## src/rtl/cpu_pkg.sv

```systemverilog
// Shared CPU definitions: register-file geometry, access-width encoding and
// the operand-fetch sequencer state type.
package cpu_pkg;

  localparam int DATA_W    = 20;
  localparam int HALF_W    = 10;
  localparam int NUM_REGS  = 6;
  localparam int RF_ADDR_W = 10;
  localparam int IDX_W     = 3;
  localparam int SEL_W     = 2;

  localparam logic [SEL_W-1:0] SEL_FULL = 2'b00;
  localparam logic [SEL_W-1:0] SEL_HI   = 2'b01;
  localparam logic [SEL_W-1:0] SEL_LO   = 2'b10;
  localparam logic [SEL_W-1:0] SEL_ILL  = 2'b11;

  typedef enum logic [2:0] {
    ST_IDLE,
    ST_RD_A,
    ST_RD_B,
    ST_CAP_B,
    ST_OPV,
    ST_WB
  } of_state_e;

  typedef struct packed {
    logic [IDX_W-1:0] src_a;
    logic [SEL_W-1:0] src_a_sel;
    logic [IDX_W-1:0] src_b;
    logic [SEL_W-1:0] src_b_sel;
    logic [IDX_W-1:0] dst;
    logic [SEL_W-1:0] dst_sel;
    logic             dst_en;
  } of_req_t;

endpackage

```

## src/rtl/operand_fetch_if.sv

```systemverilog
// Decoder, execute, writeback and register-file signals of the operand-fetch
// sequencer. The master modport is the sequencer side.
interface operand_fetch_if;
  import cpu_pkg::*;

  logic                 req_valid;
  logic                 req_ready;
  logic [IDX_W-1:0]     src_a;
  logic [IDX_W-1:0]     src_b;
  logic [IDX_W-1:0]     dst;
  logic [SEL_W-1:0]     src_a_sel;
  logic [SEL_W-1:0]     src_b_sel;
  logic [SEL_W-1:0]     dst_sel;
  logic                 dst_en;

  logic                 op_valid;
  logic                 op_ready;
  logic [DATA_W-1:0]    op_a;
  logic [DATA_W-1:0]    op_b;
  logic                 op_err;

  logic                 wb_valid;
  logic                 wb_ready;
  logic [DATA_W-1:0]    wb_data;

  logic [RF_ADDR_W-1:0] rf_addr;
  logic [SEL_W-1:0]     rf_sel;
  logic                 rf_we;
  logic [DATA_W-1:0]    rf_wdata;
  logic [DATA_W-1:0]    rf_rdata;

  modport master (
    input  req_valid, src_a, src_b, dst, src_a_sel, src_b_sel, dst_sel, dst_en,
    output req_ready,
    output op_valid, op_a, op_b, op_err,
    input  op_ready,
    input  wb_valid, wb_data,
    output wb_ready,
    output rf_addr, rf_sel, rf_we, rf_wdata,
    input  rf_rdata
  );

  modport slave (
    output req_valid, src_a, src_b, dst, src_a_sel, src_b_sel, dst_sel, dst_en,
    input  req_ready,
    input  op_valid, op_a, op_b, op_err,
    output op_ready,
    output wb_valid, wb_data,
    input  wb_ready,
    input  rf_addr, rf_sel, rf_we, rf_wdata,
    output rf_rdata
  );

endinterface

```

## src/rtl/operand_fetch.sv

```systemverilog
// Operand-fetch sequencer: reads two source registers through the single
// register-file port, hands them to execute, then writes the result back.
module operand_fetch
  import cpu_pkg::*;
(
  input  logic            clk,
  input  logic            rst_n,
  operand_fetch_if.master bus
);

  of_state_e         state_q, state_d;
  of_req_t           req_q, req_d;
  logic [DATA_W-1:0] op_a_q, op_a_d;
  logic [DATA_W-1:0] op_b_q, op_b_d;
  logic              op_err_q, op_err_d;

  function automatic logic reg_legal(input logic [IDX_W-1:0] idx,
                                     input logic [SEL_W-1:0] sel);
    return (int'(idx) < NUM_REGS) && (sel != SEL_ILL);
  endfunction

  always_ff @(posedge clk or negedge rst_n) begin
    if (!rst_n) begin
      state_q  <= ST_IDLE;
      req_q    <= '0;
      op_a_q   <= '0;
      op_b_q   <= '0;
      op_err_q <= 1'b0;
    end else begin
      state_q  <= state_d;
      req_q    <= req_d;
      op_a_q   <= op_a_d;
      op_b_q   <= op_b_d;
      op_err_q <= op_err_d;
    end
  end

  always_comb begin
    state_d  = state_q;
    req_d    = req_q;
    op_a_d   = op_a_q;
    op_b_d   = op_b_q;
    op_err_d = op_err_q;
    case (state_q)
      ST_IDLE: begin
        if (bus.req_valid) begin
          req_d.src_a     = bus.src_a;
          req_d.src_a_sel = bus.src_a_sel;
          req_d.src_b     = bus.src_b;
          req_d.src_b_sel = bus.src_b_sel;
          req_d.dst       = bus.dst;
          req_d.dst_sel   = bus.dst_sel;
          req_d.dst_en    = bus.dst_en;
          op_err_d        = !reg_legal(bus.src_a, bus.src_a_sel) ||
                            !reg_legal(bus.src_b, bus.src_b_sel);
          state_d         = ST_RD_A;
        end
      end
      ST_RD_A:  state_d = ST_RD_B;
      // Read data lags the address by one cycle, so each capture happens in
      // the state after its address phase.
      ST_RD_B: begin
        op_a_d  = reg_legal(req_q.src_a, req_q.src_a_sel) ? bus.rf_rdata : '0;
        state_d = ST_CAP_B;
      end
      ST_CAP_B: begin
        op_b_d  = reg_legal(req_q.src_b, req_q.src_b_sel) ? bus.rf_rdata : '0;
        state_d = ST_OPV;
      end
      ST_OPV: begin
        if (bus.op_ready) state_d = req_q.dst_en ? ST_WB : ST_IDLE;
      end
      ST_WB: begin
        if (bus.wb_valid) state_d = ST_IDLE;
      end
      default: state_d = ST_IDLE;
    endcase
  end

  always_comb begin
    bus.req_ready = (state_q == ST_IDLE);
    bus.op_valid  = (state_q == ST_OPV);
    bus.wb_ready  = (state_q == ST_WB);
    bus.rf_addr   = '0;
    bus.rf_sel    = SEL_FULL;
    bus.rf_we     = 1'b0;
    bus.rf_wdata  = '0;
    case (state_q)
      ST_RD_A: begin
        bus.rf_addr = RF_ADDR_W'(req_q.src_a);
        bus.rf_sel  = req_q.src_a_sel;
      end
      ST_RD_B: begin
        bus.rf_addr = RF_ADDR_W'(req_q.src_b);
        bus.rf_sel  = req_q.src_b_sel;
      end
      ST_WB: begin
        // An illegal destination still completes the handshake, just unwritten.
        if (bus.wb_valid) begin
          bus.rf_addr  = RF_ADDR_W'(req_q.dst);
          bus.rf_sel   = req_q.dst_sel;
          bus.rf_wdata = bus.wb_data;
          bus.rf_we    = reg_legal(req_q.dst, req_q.dst_sel);
        end
      end
      default: ;
    endcase
  end

  assign bus.op_a   = op_a_q;
  assign bus.op_b   = op_b_q;
  assign bus.op_err = op_err_q;

endmodule
```

## src/flat_wrapper.sv

```systemverilog
// flat-port wrapper written by rule: the top's interface ports become plain ports
module operand_fetch_flat import cpu_pkg::*;
  (clk, rst_n, bus_req_valid, bus_src_a, bus_src_b, bus_dst, bus_src_a_sel, bus_src_b_sel, bus_dst_sel, bus_dst_en, bus_req_ready, bus_op_valid, bus_op_a, bus_op_b, bus_op_err, bus_op_ready, bus_wb_valid, bus_wb_data, bus_wb_ready, bus_rf_addr, bus_rf_sel, bus_rf_we, bus_rf_wdata, bus_rf_rdata);
  operand_fetch_if bus_i ();
  input  logic clk;
  input  logic rst_n;
  input wire logic [$bits(bus_i.req_valid)-1:0] bus_req_valid;
  input wire logic [$bits(bus_i.src_a)-1:0] bus_src_a;
  input wire logic [$bits(bus_i.src_b)-1:0] bus_src_b;
  input wire logic [$bits(bus_i.dst)-1:0] bus_dst;
  input wire logic [$bits(bus_i.src_a_sel)-1:0] bus_src_a_sel;
  input wire logic [$bits(bus_i.src_b_sel)-1:0] bus_src_b_sel;
  input wire logic [$bits(bus_i.dst_sel)-1:0] bus_dst_sel;
  input wire logic [$bits(bus_i.dst_en)-1:0] bus_dst_en;
  output wire logic [$bits(bus_i.req_ready)-1:0] bus_req_ready;
  output wire logic [$bits(bus_i.op_valid)-1:0] bus_op_valid;
  output wire logic [$bits(bus_i.op_a)-1:0] bus_op_a;
  output wire logic [$bits(bus_i.op_b)-1:0] bus_op_b;
  output wire logic [$bits(bus_i.op_err)-1:0] bus_op_err;
  input wire logic [$bits(bus_i.op_ready)-1:0] bus_op_ready;
  input wire logic [$bits(bus_i.wb_valid)-1:0] bus_wb_valid;
  input wire logic [$bits(bus_i.wb_data)-1:0] bus_wb_data;
  output wire logic [$bits(bus_i.wb_ready)-1:0] bus_wb_ready;
  output wire logic [$bits(bus_i.rf_addr)-1:0] bus_rf_addr;
  output wire logic [$bits(bus_i.rf_sel)-1:0] bus_rf_sel;
  output wire logic [$bits(bus_i.rf_we)-1:0] bus_rf_we;
  output wire logic [$bits(bus_i.rf_wdata)-1:0] bus_rf_wdata;
  input wire logic [$bits(bus_i.rf_rdata)-1:0] bus_rf_rdata;
  assign bus_i.req_valid = bus_req_valid;
  assign bus_i.src_a = bus_src_a;
  assign bus_i.src_b = bus_src_b;
  assign bus_i.dst = bus_dst;
  assign bus_i.src_a_sel = bus_src_a_sel;
  assign bus_i.src_b_sel = bus_src_b_sel;
  assign bus_i.dst_sel = bus_dst_sel;
  assign bus_i.dst_en = bus_dst_en;
  assign bus_req_ready = bus_i.req_ready;
  assign bus_op_valid = bus_i.op_valid;
  assign bus_op_a = bus_i.op_a;
  assign bus_op_b = bus_i.op_b;
  assign bus_op_err = bus_i.op_err;
  assign bus_i.op_ready = bus_op_ready;
  assign bus_i.wb_valid = bus_wb_valid;
  assign bus_i.wb_data = bus_wb_data;
  assign bus_wb_ready = bus_i.wb_ready;
  assign bus_rf_addr = bus_i.rf_addr;
  assign bus_rf_sel = bus_i.rf_sel;
  assign bus_rf_we = bus_i.rf_we;
  assign bus_rf_wdata = bus_i.rf_wdata;
  assign bus_i.rf_rdata = bus_rf_rdata;
  operand_fetch u_core (.clk(clk), .rst_n(rst_n), .bus(bus_i));
endmodule
```

## config.mk

```make
export PLATFORM = ihp-sg13g2
export DESIGN_NAME = operand_fetch_flat
export DESIGN_NICKNAME = d
export VERILOG_FILES = /design/src/rtl/cpu_pkg.sv /design/src/rtl/operand_fetch_if.sv /design/src/rtl/operand_fetch.sv /design/src/flat_wrapper.sv
export SDC_FILE = /design/constraint.sdc
export NUM_CORES = 1
export LEC_CHECK = 0
export BUFFER_PORTS_ARGS = -buffer_cell sg13g2_buf_4
export CAP_MARGIN = 20
export CORE_UTILIZATION = 35
export DETAILED_ROUTE_END_ITERATION = 16
export PLACE_DENSITY = 0.66
export SYNTH_ARGS = -nofsm -noshare
export SYNTH_HDL_FRONTEND = slang
export SYNTH_SLANG_ARGS = --single-unit
```

## constraint.sdc

```tcl
create_clock -name clk -period 1.3 [get_ports clk]
set_clock_uncertainty 0.15 [all_clocks]
set_input_delay 0.065 -clock clk [delete_from_list [all_inputs] [get_ports clk]]
set_output_delay 0.065 -clock clk [all_outputs]
set_load 0.02 [all_outputs]
```

## ihp-sg13g2_excerpts/config.mk

```make
# From ihp-sg13g2/config.mk (excerpt)
# A value set with ?= is a default, which the design's own settings replace.
export DONT_USE_CELLS += \
sg13g2_lgcp_1 \
sg13g2_sighold \
sg13g2_slgcp_1 \
sg13g2_dfrbp_2
export MIN_ROUTING_LAYER    ?= Metal2
export MAX_ROUTING_LAYER    ?= Metal5
```

## ihp-sg13g2_excerpts/tech.lef

```lef
# From ihp-sg13g2/lef/sg13g2_tech.lef (excerpt)
LAYER Metal2
  TYPE ROUTING ;
  DIRECTION VERTICAL ;
  PITCH 0.48 ;
  WIDTH 0.20 ;
END Metal2
LAYER Metal3
  TYPE ROUTING ;
  DIRECTION HORIZONTAL ;
  PITCH 0.42 ;
  WIDTH 0.20 ;
END Metal3
LAYER Metal4
  TYPE ROUTING ;
  DIRECTION VERTICAL ;
  PITCH 0.48 ;
  WIDTH 0.20 ;
END Metal4
LAYER Metal5
  TYPE ROUTING ;
  DIRECTION HORIZONTAL ;
  PITCH 0.42 ;
  WIDTH 0.20 ;
END Metal5
# From ihp-sg13g2/lef/sg13g2_stdcell.lef (excerpt)
SITE CoreSite
  CLASS CORE ;
  SIZE 0.48 BY 3.78 ;
END CoreSite
```

## ihp-sg13g2_excerpts/setRC.tcl

```tcl
# From ihp-sg13g2/setRC.tcl (excerpt)
# kohm/um and pF/um, for estimates until the routed wires are extracted.
set_layer_rc -layer Metal2 -resistance 2.53519E-03 -capacitance 1.69121E-04
set_layer_rc -layer Metal3 -resistance 1.54329E-03 -capacitance 1.82832E-04
set_layer_rc -layer Metal4 -resistance 6.31424E-04 -capacitance 1.66454E-04
set_layer_rc -layer Metal5 -resistance 6.84051E-04 -capacitance 8.57431E-05
set_wire_rc -signal -resistance 2.07259E-03 -capacitance 1.73072E-04
set_wire_rc -clock -resistance 2.48603E-03 -capacitance 1.44812E-04
```

## ihp-sg13g2_excerpts/cells.lib

```liberty
/* Excerpt of the cell library that the flow read, with its values unchanged. Cells: for some kinds
   of gate, the type with the most instances after synthesis. It also covers part of the worst setup
   path after layout. Some of that path's arcs have their delay table, in full. Further tables are
   examples, with their first few index points only. Everything else is left out. */
/* ihp-sg13g2/lib/sg13g2_stdcell_typ_1p20V_25C.lib */
library (sg13g2_stdcell_typ_1p20V_25C) {
  delay_model : table_lookup;
  capacitive_load_unit (1,pf);
  leakage_power_unit : "1pW";
  time_unit : "1ns";
  voltage_unit : "1V";
  nom_temperature : 25;
  nom_voltage : 1.2;
  operating_conditions (sg13g2_stdcell_typ_1p20V_25C) {
    process : 1;
    temperature : 25;
    voltage : 1.2;
  }
  power_lut_template (POWER_7x7ds1) {
    variable_1 : input_transition_time;
    variable_2 : total_output_net_capacitance;
  }
  lu_table_template (TIMING_DELAY_7x7ds1) {
    variable_1 : input_net_transition;
    variable_2 : total_output_net_capacitance;
  }
  power_lut_template (passive_POWER_7x1ds1) {
    variable_1 : input_transition_time;
  }
  cell (sg13g2_and2_1) {
    area : 9.072;
    cell_leakage_power : 137.61;
    pin (X) {
      direction : "output";
      function : "(A*B)";
    }
    pin (A) {
      direction : "input";
      capacitance : 0.00254256;
      rise_capacitance : 0.00254437;
      fall_capacitance : 0.00254074;
    }
    pin (B) {
      direction : "input";
      capacitance : 0.00253612;
      rise_capacitance : 0.0025895;
      fall_capacitance : 0.00248274;
    }
  }
  cell (sg13g2_and4_1) {
    area : 14.5152;
    pin (X) {
      direction : "output";
      function : "(A*B*C*D)";
      timing () {
        related_pin : "B";
        timing_sense : positive_unate;
        timing_type : combinational;
        cell_rise (TIMING_DELAY_7x7ds1) {
          index_1 ("0.0186, 0.0966, 0.174, 0.3294, 0.6408, 1.263, 2.5074");
          index_2 ("0.001, 0.0234, 0.039, 0.0648, 0.108, 0.18, 0.3");
          values ( \
            "0.127583, 0.210797, 0.255763, 0.328406, 0.44857, 0.647727, 0.979931", \
            "0.157046, 0.240545, 0.285983, 0.35858, 0.478557, 0.678141, 1.0117", \
            "0.18056, 0.26552, 0.311143, 0.383898, 0.504006, 0.703886, 1.036", \
            "0.217087, 0.304998, 0.350972, 0.42413, 0.544678, 0.744496, 1.07682", \
            "0.270831, 0.3647, 0.411112, 0.48413, 0.604255, 0.804193, 1.13718", \
            "0.345623, 0.453648, 0.501508, 0.574126, 0.69408, 0.894551, 1.22651", \
            "0.453219, 0.583462, 0.636456, 0.712449, 0.833553, 1.03429, 1.36555" \
          );
        }
      }
    }
    pin (A) {
      direction : "input";
      capacitance : 0.00236977;
      rise_capacitance : 0.0023564;
      fall_capacitance : 0.00238314;
    }
    pin (B) {
      direction : "input";
      capacitance : 0.00249579;
      rise_capacitance : 0.00253026;
      fall_capacitance : 0.00246131;
    }
    pin (C) {
      direction : "input";
      capacitance : 0.00249119;
      rise_capacitance : 0.00253497;
      fall_capacitance : 0.00244741;
    }
    pin (D) {
      direction : "input";
      capacitance : 0.00249915;
      rise_capacitance : 0.00255237;
      fall_capacitance : 0.00244592;
    }
  }
  cell (sg13g2_dfrbpq_1) {
    area : 48.9888;
    cell_leakage_power : 510.516;
    pin (Q) {
      direction : "output";
      function : "IQ";
    }
    pin (CLK) {
      direction : "input";
      capacitance : 0.00276968;
      rise_capacitance : 0.00296935;
      fall_capacitance : 0.00253673;
      internal_power () {
        rise_power (passive_POWER_7x1ds1) {
          index_1 ("0.0186, 0.0966, 0.174");
          values ( \
            "0.0110468, 0.0106605, 0.0106869" \
          );
        }
      }
    }
    pin (D) {
      direction : "input";
      capacitance : 0.00141962;
      rise_capacitance : 0.00140953;
      fall_capacitance : 0.00142972;
    }
    pin (RESET_B) {
      direction : "input";
      capacitance : 0.00508666;
      rise_capacitance : 0.00509659;
      fall_capacitance : 0.00507838;
    }
    ff (IQ,IQN) {
      clear : "RESET_B'";
      clocked_on : "CLK";
      next_state : "D";
    }
  }
  cell (sg13g2_mux2_1) {
    area : 18.144;
    cell_leakage_power : 246.339;
    pin (X) {
      direction : "output";
      function : "(!S*A0)+(S*A1)";
      internal_power () {
        related_pin : "S";
        rise_power (POWER_7x7ds1) {
          index_1 ("0.0186, 0.0966");
          index_2 ("0.001, 0.0234, 0.039");
          values ( \
            "0.00907677, 0.00945737, 0.00948487", \
            "0.00898543, 0.00934673, 0.00940513" \
          );
        }
      }
    }
    pin (A0) {
      direction : "input";
      capacitance : 0.00278055;
      rise_capacitance : 0.00282301;
      fall_capacitance : 0.00273808;
    }
    pin (A1) {
      direction : "input";
      capacitance : 0.00288461;
      rise_capacitance : 0.0029269;
      fall_capacitance : 0.00284232;
    }
    pin (S) {
      direction : "input";
      capacitance : 0.00505031;
      rise_capacitance : 0.00509659;
      fall_capacitance : 0.00500403;
    }
  }
  cell (sg13g2_nor2b_2) {
    area : 12.7008;
    pin (Y) {
      direction : "output";
      function : "!(A+!B_N)";
      timing () {
        related_pin : "B_N";
        timing_sense : positive_unate;
        timing_type : combinational;
        cell_rise (TIMING_DELAY_7x7ds1) {
          index_1 ("0.0186, 0.0966, 0.174, 0.3294, 0.6408, 1.263, 2.5074");
          index_2 ("0.001, 0.0468, 0.078, 0.1296, 0.216, 0.36, 0.6");
          values ( \
            "0.0785573, 0.213982, 0.30378, 0.452294, 0.700361, 1.11411, 1.80351", \
            "0.116584, 0.252127, 0.34221, 0.490906, 0.739416, 1.15316, 1.84362", \
            "0.14183, 0.278166, 0.368214, 0.51686, 0.765546, 1.17908, 1.86885", \
            "0.178896, 0.316831, 0.406917, 0.555457, 0.803968, 1.21797, 1.90772", \
            "0.230183, 0.372619, 0.462722, 0.611102, 0.859727, 1.27363, 1.96328", \
            "0.299348, 0.451771, 0.541562, 0.690273, 0.938432, 1.35275, 2.04218", \
            "0.39223, 0.563752, 0.653312, 0.801278, 1.05065, 1.46385, 2.15312" \
          );
        }
      }
    }
    pin (A) {
      direction : "input";
      capacitance : 0.00567165;
      rise_capacitance : 0.00582798;
      fall_capacitance : 0.00551533;
    }
    pin (B_N) {
      direction : "input";
      capacitance : 0.00268047;
      rise_capacitance : 0.00272502;
      fall_capacitance : 0.00263592;
    }
  }
  cell (sg13g2_o21ai_1) {
    area : 9.072;
    cell_leakage_power : 126.64;
    pin (Y) {
      direction : "output";
      function : "!((A1+A2)*B1)";
    }
    pin (A1) {
      direction : "input";
      capacitance : 0.00337155;
      rise_capacitance : 0.00346418;
      fall_capacitance : 0.00327892;
    }
    pin (A2) {
      direction : "input";
      capacitance : 0.0033406;
      rise_capacitance : 0.00352754;
      fall_capacitance : 0.00315366;
    }
    pin (B1) {
      direction : "input";
      capacitance : 0.00320963;
      rise_capacitance : 0.00329962;
      fall_capacitance : 0.00311964;
    }
  }
}
```

=== Use of the excerpt's cells after synthesis ===
{| class="wikitable"
|+ Cells by type
! library cell !! count !! area of all instances (um^2)
|-
| dfrbpq_1 || 60 || 2939.3
|-
| and2_1 || 41 || 372.0
|-
| mux2_1 || 38 || 689.5
|-
| o21ai_1 || 23 || 208.7
|-
| and4_1 || 5 || 72.6
|-
| nor2b_2 || 1 || 12.7
|-
| other types (17) || 103 || 966.8
|-
| all cells || 271 || 5261.5
|}

=== Cell delays on the worst setup path of the routed design ===
With extracted wires. A load is pins plus wire; the timer also models wire resistance, so a delay can differ from the table's value at that load.

* Path kind: register -> output
* Launch clock arrival: 0.3283 ns

{| class="wikitable"
|+ Arc by arc
! library cell !! arc !! edges !! wire delay to the input (ns) !! slew at the input (ns) !! load (pF) !! arc delay (ns)
|-
| dfrbpq_1 || CLK to Q || rise to rise || 0.0000 || 0.0317 || 0.0074 || 0.1814
|-
| nor2b_2 || B_N to Y || rise to rise || 0.0001 || 0.0403 || 0.0088 || 0.1123
|-
| buf_2 || A to X || rise to rise || 0.0001 || 0.0588 || 0.0236 || 0.1100
|-
| and4_1 || B to X || rise to rise || 0.0002 || 0.0584 || 0.0076 || 0.1670
|-
| nand3b_1 || A_N to Y || rise to rise || 0.0001 || 0.0548 || 0.0093 || 0.0945
|-
| buf_4 || A to X || rise to rise || 0.0001 || 0.0653 || 0.0262 || 0.1164
|}

* Data arrival time: 1.1109 ns
* Data required time: 1.0850 ns
* Slack: -0.0259 ns

==> run metrics <==
gp weighted congestion 0.529; initial cell density of the core 35.7%; largest voltage drop on the vdd net 0.0144 V; tap cell count 0; highest achievable clock rate 754 MHz; worst r2r src u_core.state_q[2]$_DFFE_PN0P_; maximum number of pins on one net before global-route repair 17; number of cell instances on the worst register-to-register path 7; GRT overflow 0; instance count of the mapped netlist 271; DR DRC count 0; share of cells above drive strength 1 35.7%; maximum root-to-sink buffer count 2; filler cell count 768; total of warnings raised by yosys 1; result of the run finished, violations left; wire length of the first global-routing pass 19600 µm; die span in y 158 µm; Net count, final 544; standard-cell row count 32; setup repair after global routing missed its margin yes; Net Switching 0.00219 W; area occupied by registers 2940 µm²; portion of total power attributed to combinational logic 35.7%; count of final hold-check violations 0; top cell family by delay on the critical path simple AND/OR/NAND/NOR gates; part of the cycle the worst path needs 102%; proportion of netlist area held by the largest area contributor 55.9%; detailed placer's ending HPWL 10000 µm; drt first pass iters 4; Total GRT Usage 7.21%; leading cell type in the layout, fill and taps excluded buf_4; shortest clock period the worst path allows after layout 1330 ps; highest layer used for signal routing Metal4; number of primary I/O pins 138; number of buffers added by the clock tree synthesis step 17; unique cell type count in the Yosys netlist 23; overall routed net length 12800 µm; overall via count from detail_route 2480; hold depth 2; biggest cell delay along the critical path 180 ps; reported max-cap violation count 0; ordered list of cells on the worst path nor2b_2, buf_2, and4_1, nand3b_1, buf_4; flops & latches, synth 60; category of the most critical setup path flop to output port; most used cells in the layout excluding fill and tap cells 134 x buf_4, 58 x dfrbpq_1, 41 x and2_1, 41 x dlygate4sd3_1, 38 x mux2_1; clock latency reported for the late side of the worst-skew pair 330 ps; Total Power 0.00846 W; Metal2 wire length 7220 µm; die area 24800 µm²; Area growth, synth to finish 58.8%; Post-Place Setup Slack 129 ps; routed wire length on Metal4 46 µm; Finish-stage setup viols 19; Worst Tran Pin Value 218 ps; Worst Hold Launch u_core.bus.op_b[4]$_DFFE_PN0P_; minimum setup slack among reg-to-reg paths 60 ps; core area 14700 µm²; register area share after synthesis 55.9%; required time at the endpoint of the critical path 1090 ps; WHS Endpoint u_core.bus.op_b[4]$_DFFE_PN0P_; residual antenna-violating net count after detailed routing 0; Starting DRT DRC Count 73; clock-pin slew on the worst setup and hold paths 30 ps; Flop pwr share 47.1%; arrival time at the worst endpoint 1110 ps; clock root buffer master buf_4; leakage power figure 485 nW; initial antenna violation count 0; number of max-slew violations in the final report 0; TritonCTS clock tree built; Synth Area per Inst 19.4 µm²; vias in the first global route 2767; TritonCTS sink count 60; worst setup slack after layout -25.9 ps; CP Launch Type flop; worst-path fanout max 6; horizontal die dimension 158 µm; average routed wire per standard cell 26.4 µm; buffer and inverter count on the worst path 2; Int Power 0.00627 W; Hold Path Class flop to flop; pwr/cell area 1010 nW/µm²; Setup crit end kind output port; post-synthesis cell type with the largest combined area dfrbpq_1; post-detailed-route via-to-cell ratio 5.11; headroom to the max-slew limit 91.3%; switching share of power 25.9%; pins over their fanout limit 1; area taken by multi-input logic gates 1900 µm²; worst reg2reg path endpoint u_core.bus.op_a[4]$_DFFE_PN0P_; failing checks fanout limit, setup timing; number of I/O port buffers 130; antenna cells 0; synthesized cell area 5260 µm²; slowest stage cell, crit path dfrbpq_1; Detail Route Metal3 WL 5540 µm; Clock Power Share 17.2%; leading cell types by total area after synthesis dfrbpq_1 56%, mux2_1 13%, and2_1 7.1%; H-tree Lvls 4
Yosys cell counts (all sizes together):
cell / count
inv: 22
nor3: 1
and4: 5
and3: 1
nand3: 5
buf: 23
nand2b: 3
nand3b: 11
nor2: 2
a22oi: 6
o21ai: 23
nand2: 25
mux2: 38
tielo: 1
nor2b: 4
and2: 41
dfrbpq: 60
cells by family after synthesis:
| family | Yosys count | share of synthesized area [%] |
|---|---|---|
| simple gates | 98 | 17.7 |
| flops | 60 | 55.9 |
| compound gates | 29 | 5.20 |
| buf+inv | 45 | 7.97 |
| other cells | 1 | 0.138 |
| mux | 38 | 13.1 |
worst min-delay path, cell delays in order, from the launching register on:
cell and delay, ps:
dfrbpq_1 180, nand2_1 30, o21ai_1 40
worst max path at each step:
stage | from | to | slack [ps] | cells after the start
global placement | u_core.state_q[1]$_DFFE_PN0P_ | bus_rf_wdata[8] | 160 | 5
floorplan | u_core.state_q[1]$_DFFE_PN0P_ | u_core.bus.op_err$_DFFE_PN0P_ | 230 | 6
CTS | u_core.state_q[2]$_DFFE_PN0P_ | bus_rf_wdata[6] | -40 | 5
global route | u_core.state_q[2]$_DFFE_PN0P_ | bus_rf_wdata[12] | -120 | 5
finish | u_core.state_q[2]$_DFFE_PN0P_ | bus_rf_sel[1] | -30 | 5
detailed placement | u_core.state_q[1]$_DFFE_PN0P_ | bus_rf_wdata[6] | 130 | 5
routing by layer:
metal / up-vias / GRT usage, %
Metal5: - / 0
Metal4: 0 / 0
Metal1: 1354 / -
Metal3: 8 / 11.1
Metal2: 1118 / 18.6
power by group through the flow:
stage | Combinational [W] | Clock, W | Sequential, W
global placement | 0.00285 | 0 | 0.00400
CTS | 0.00304 | 0.00148 | 0.00399
floorplan | 0.00143 | 0 | 0.00418
global route | 0.00327 | 0.00158 | 0.00406
finish | 0.00302 | 0.00146 | 0.00398
detailed placement | 0.00289 | 0 | 0.00401
flip-flops by register name, indices dropped and copies added, names as in the netlist:
register and flops:
u_core.bus.op_err 1, u_core.state_q 3, u_core.req_q 16, u_core.bus.op_a 20
u_core.bus.op_b 20
repair_timing:
action | in CTS | in global routing
setup buffers | 3 | 0
endpoints found under the setup margin | 26 | 37
hold buffers | 41 | 0
pin swaps | 6 | 1
gates resized for setup | 12 | 2
endpoints found under the hold margin | 69 | 0
per-stage QoR:
step	instance area, µm²	util (%)	setup TNS, ps	std cells	hold slack (ps)
after floorplan	5310	-	0	277	12.0
after global placement	7220	48.9	0	421	94.8
after detailed placement	7220	48.9	0	421	93.6
after CTS	8350	56.6	-577	485	133
after global routing	8360	56.7	-2750	485	134
final	8360	56.7	-237	485	138
cell type report:
type / instances / area share [%]
multi-input combinational: 165 / 22.7
timing repair buffer: 210 / 35.1
clock buffer: 17 / 4.69
tie: 7 / 0.608
clock inverter: 4 / 0.261
inverter: 22 / 1.43
sequential: 60 / 35.2
Power figures use the tool's default switching activity.
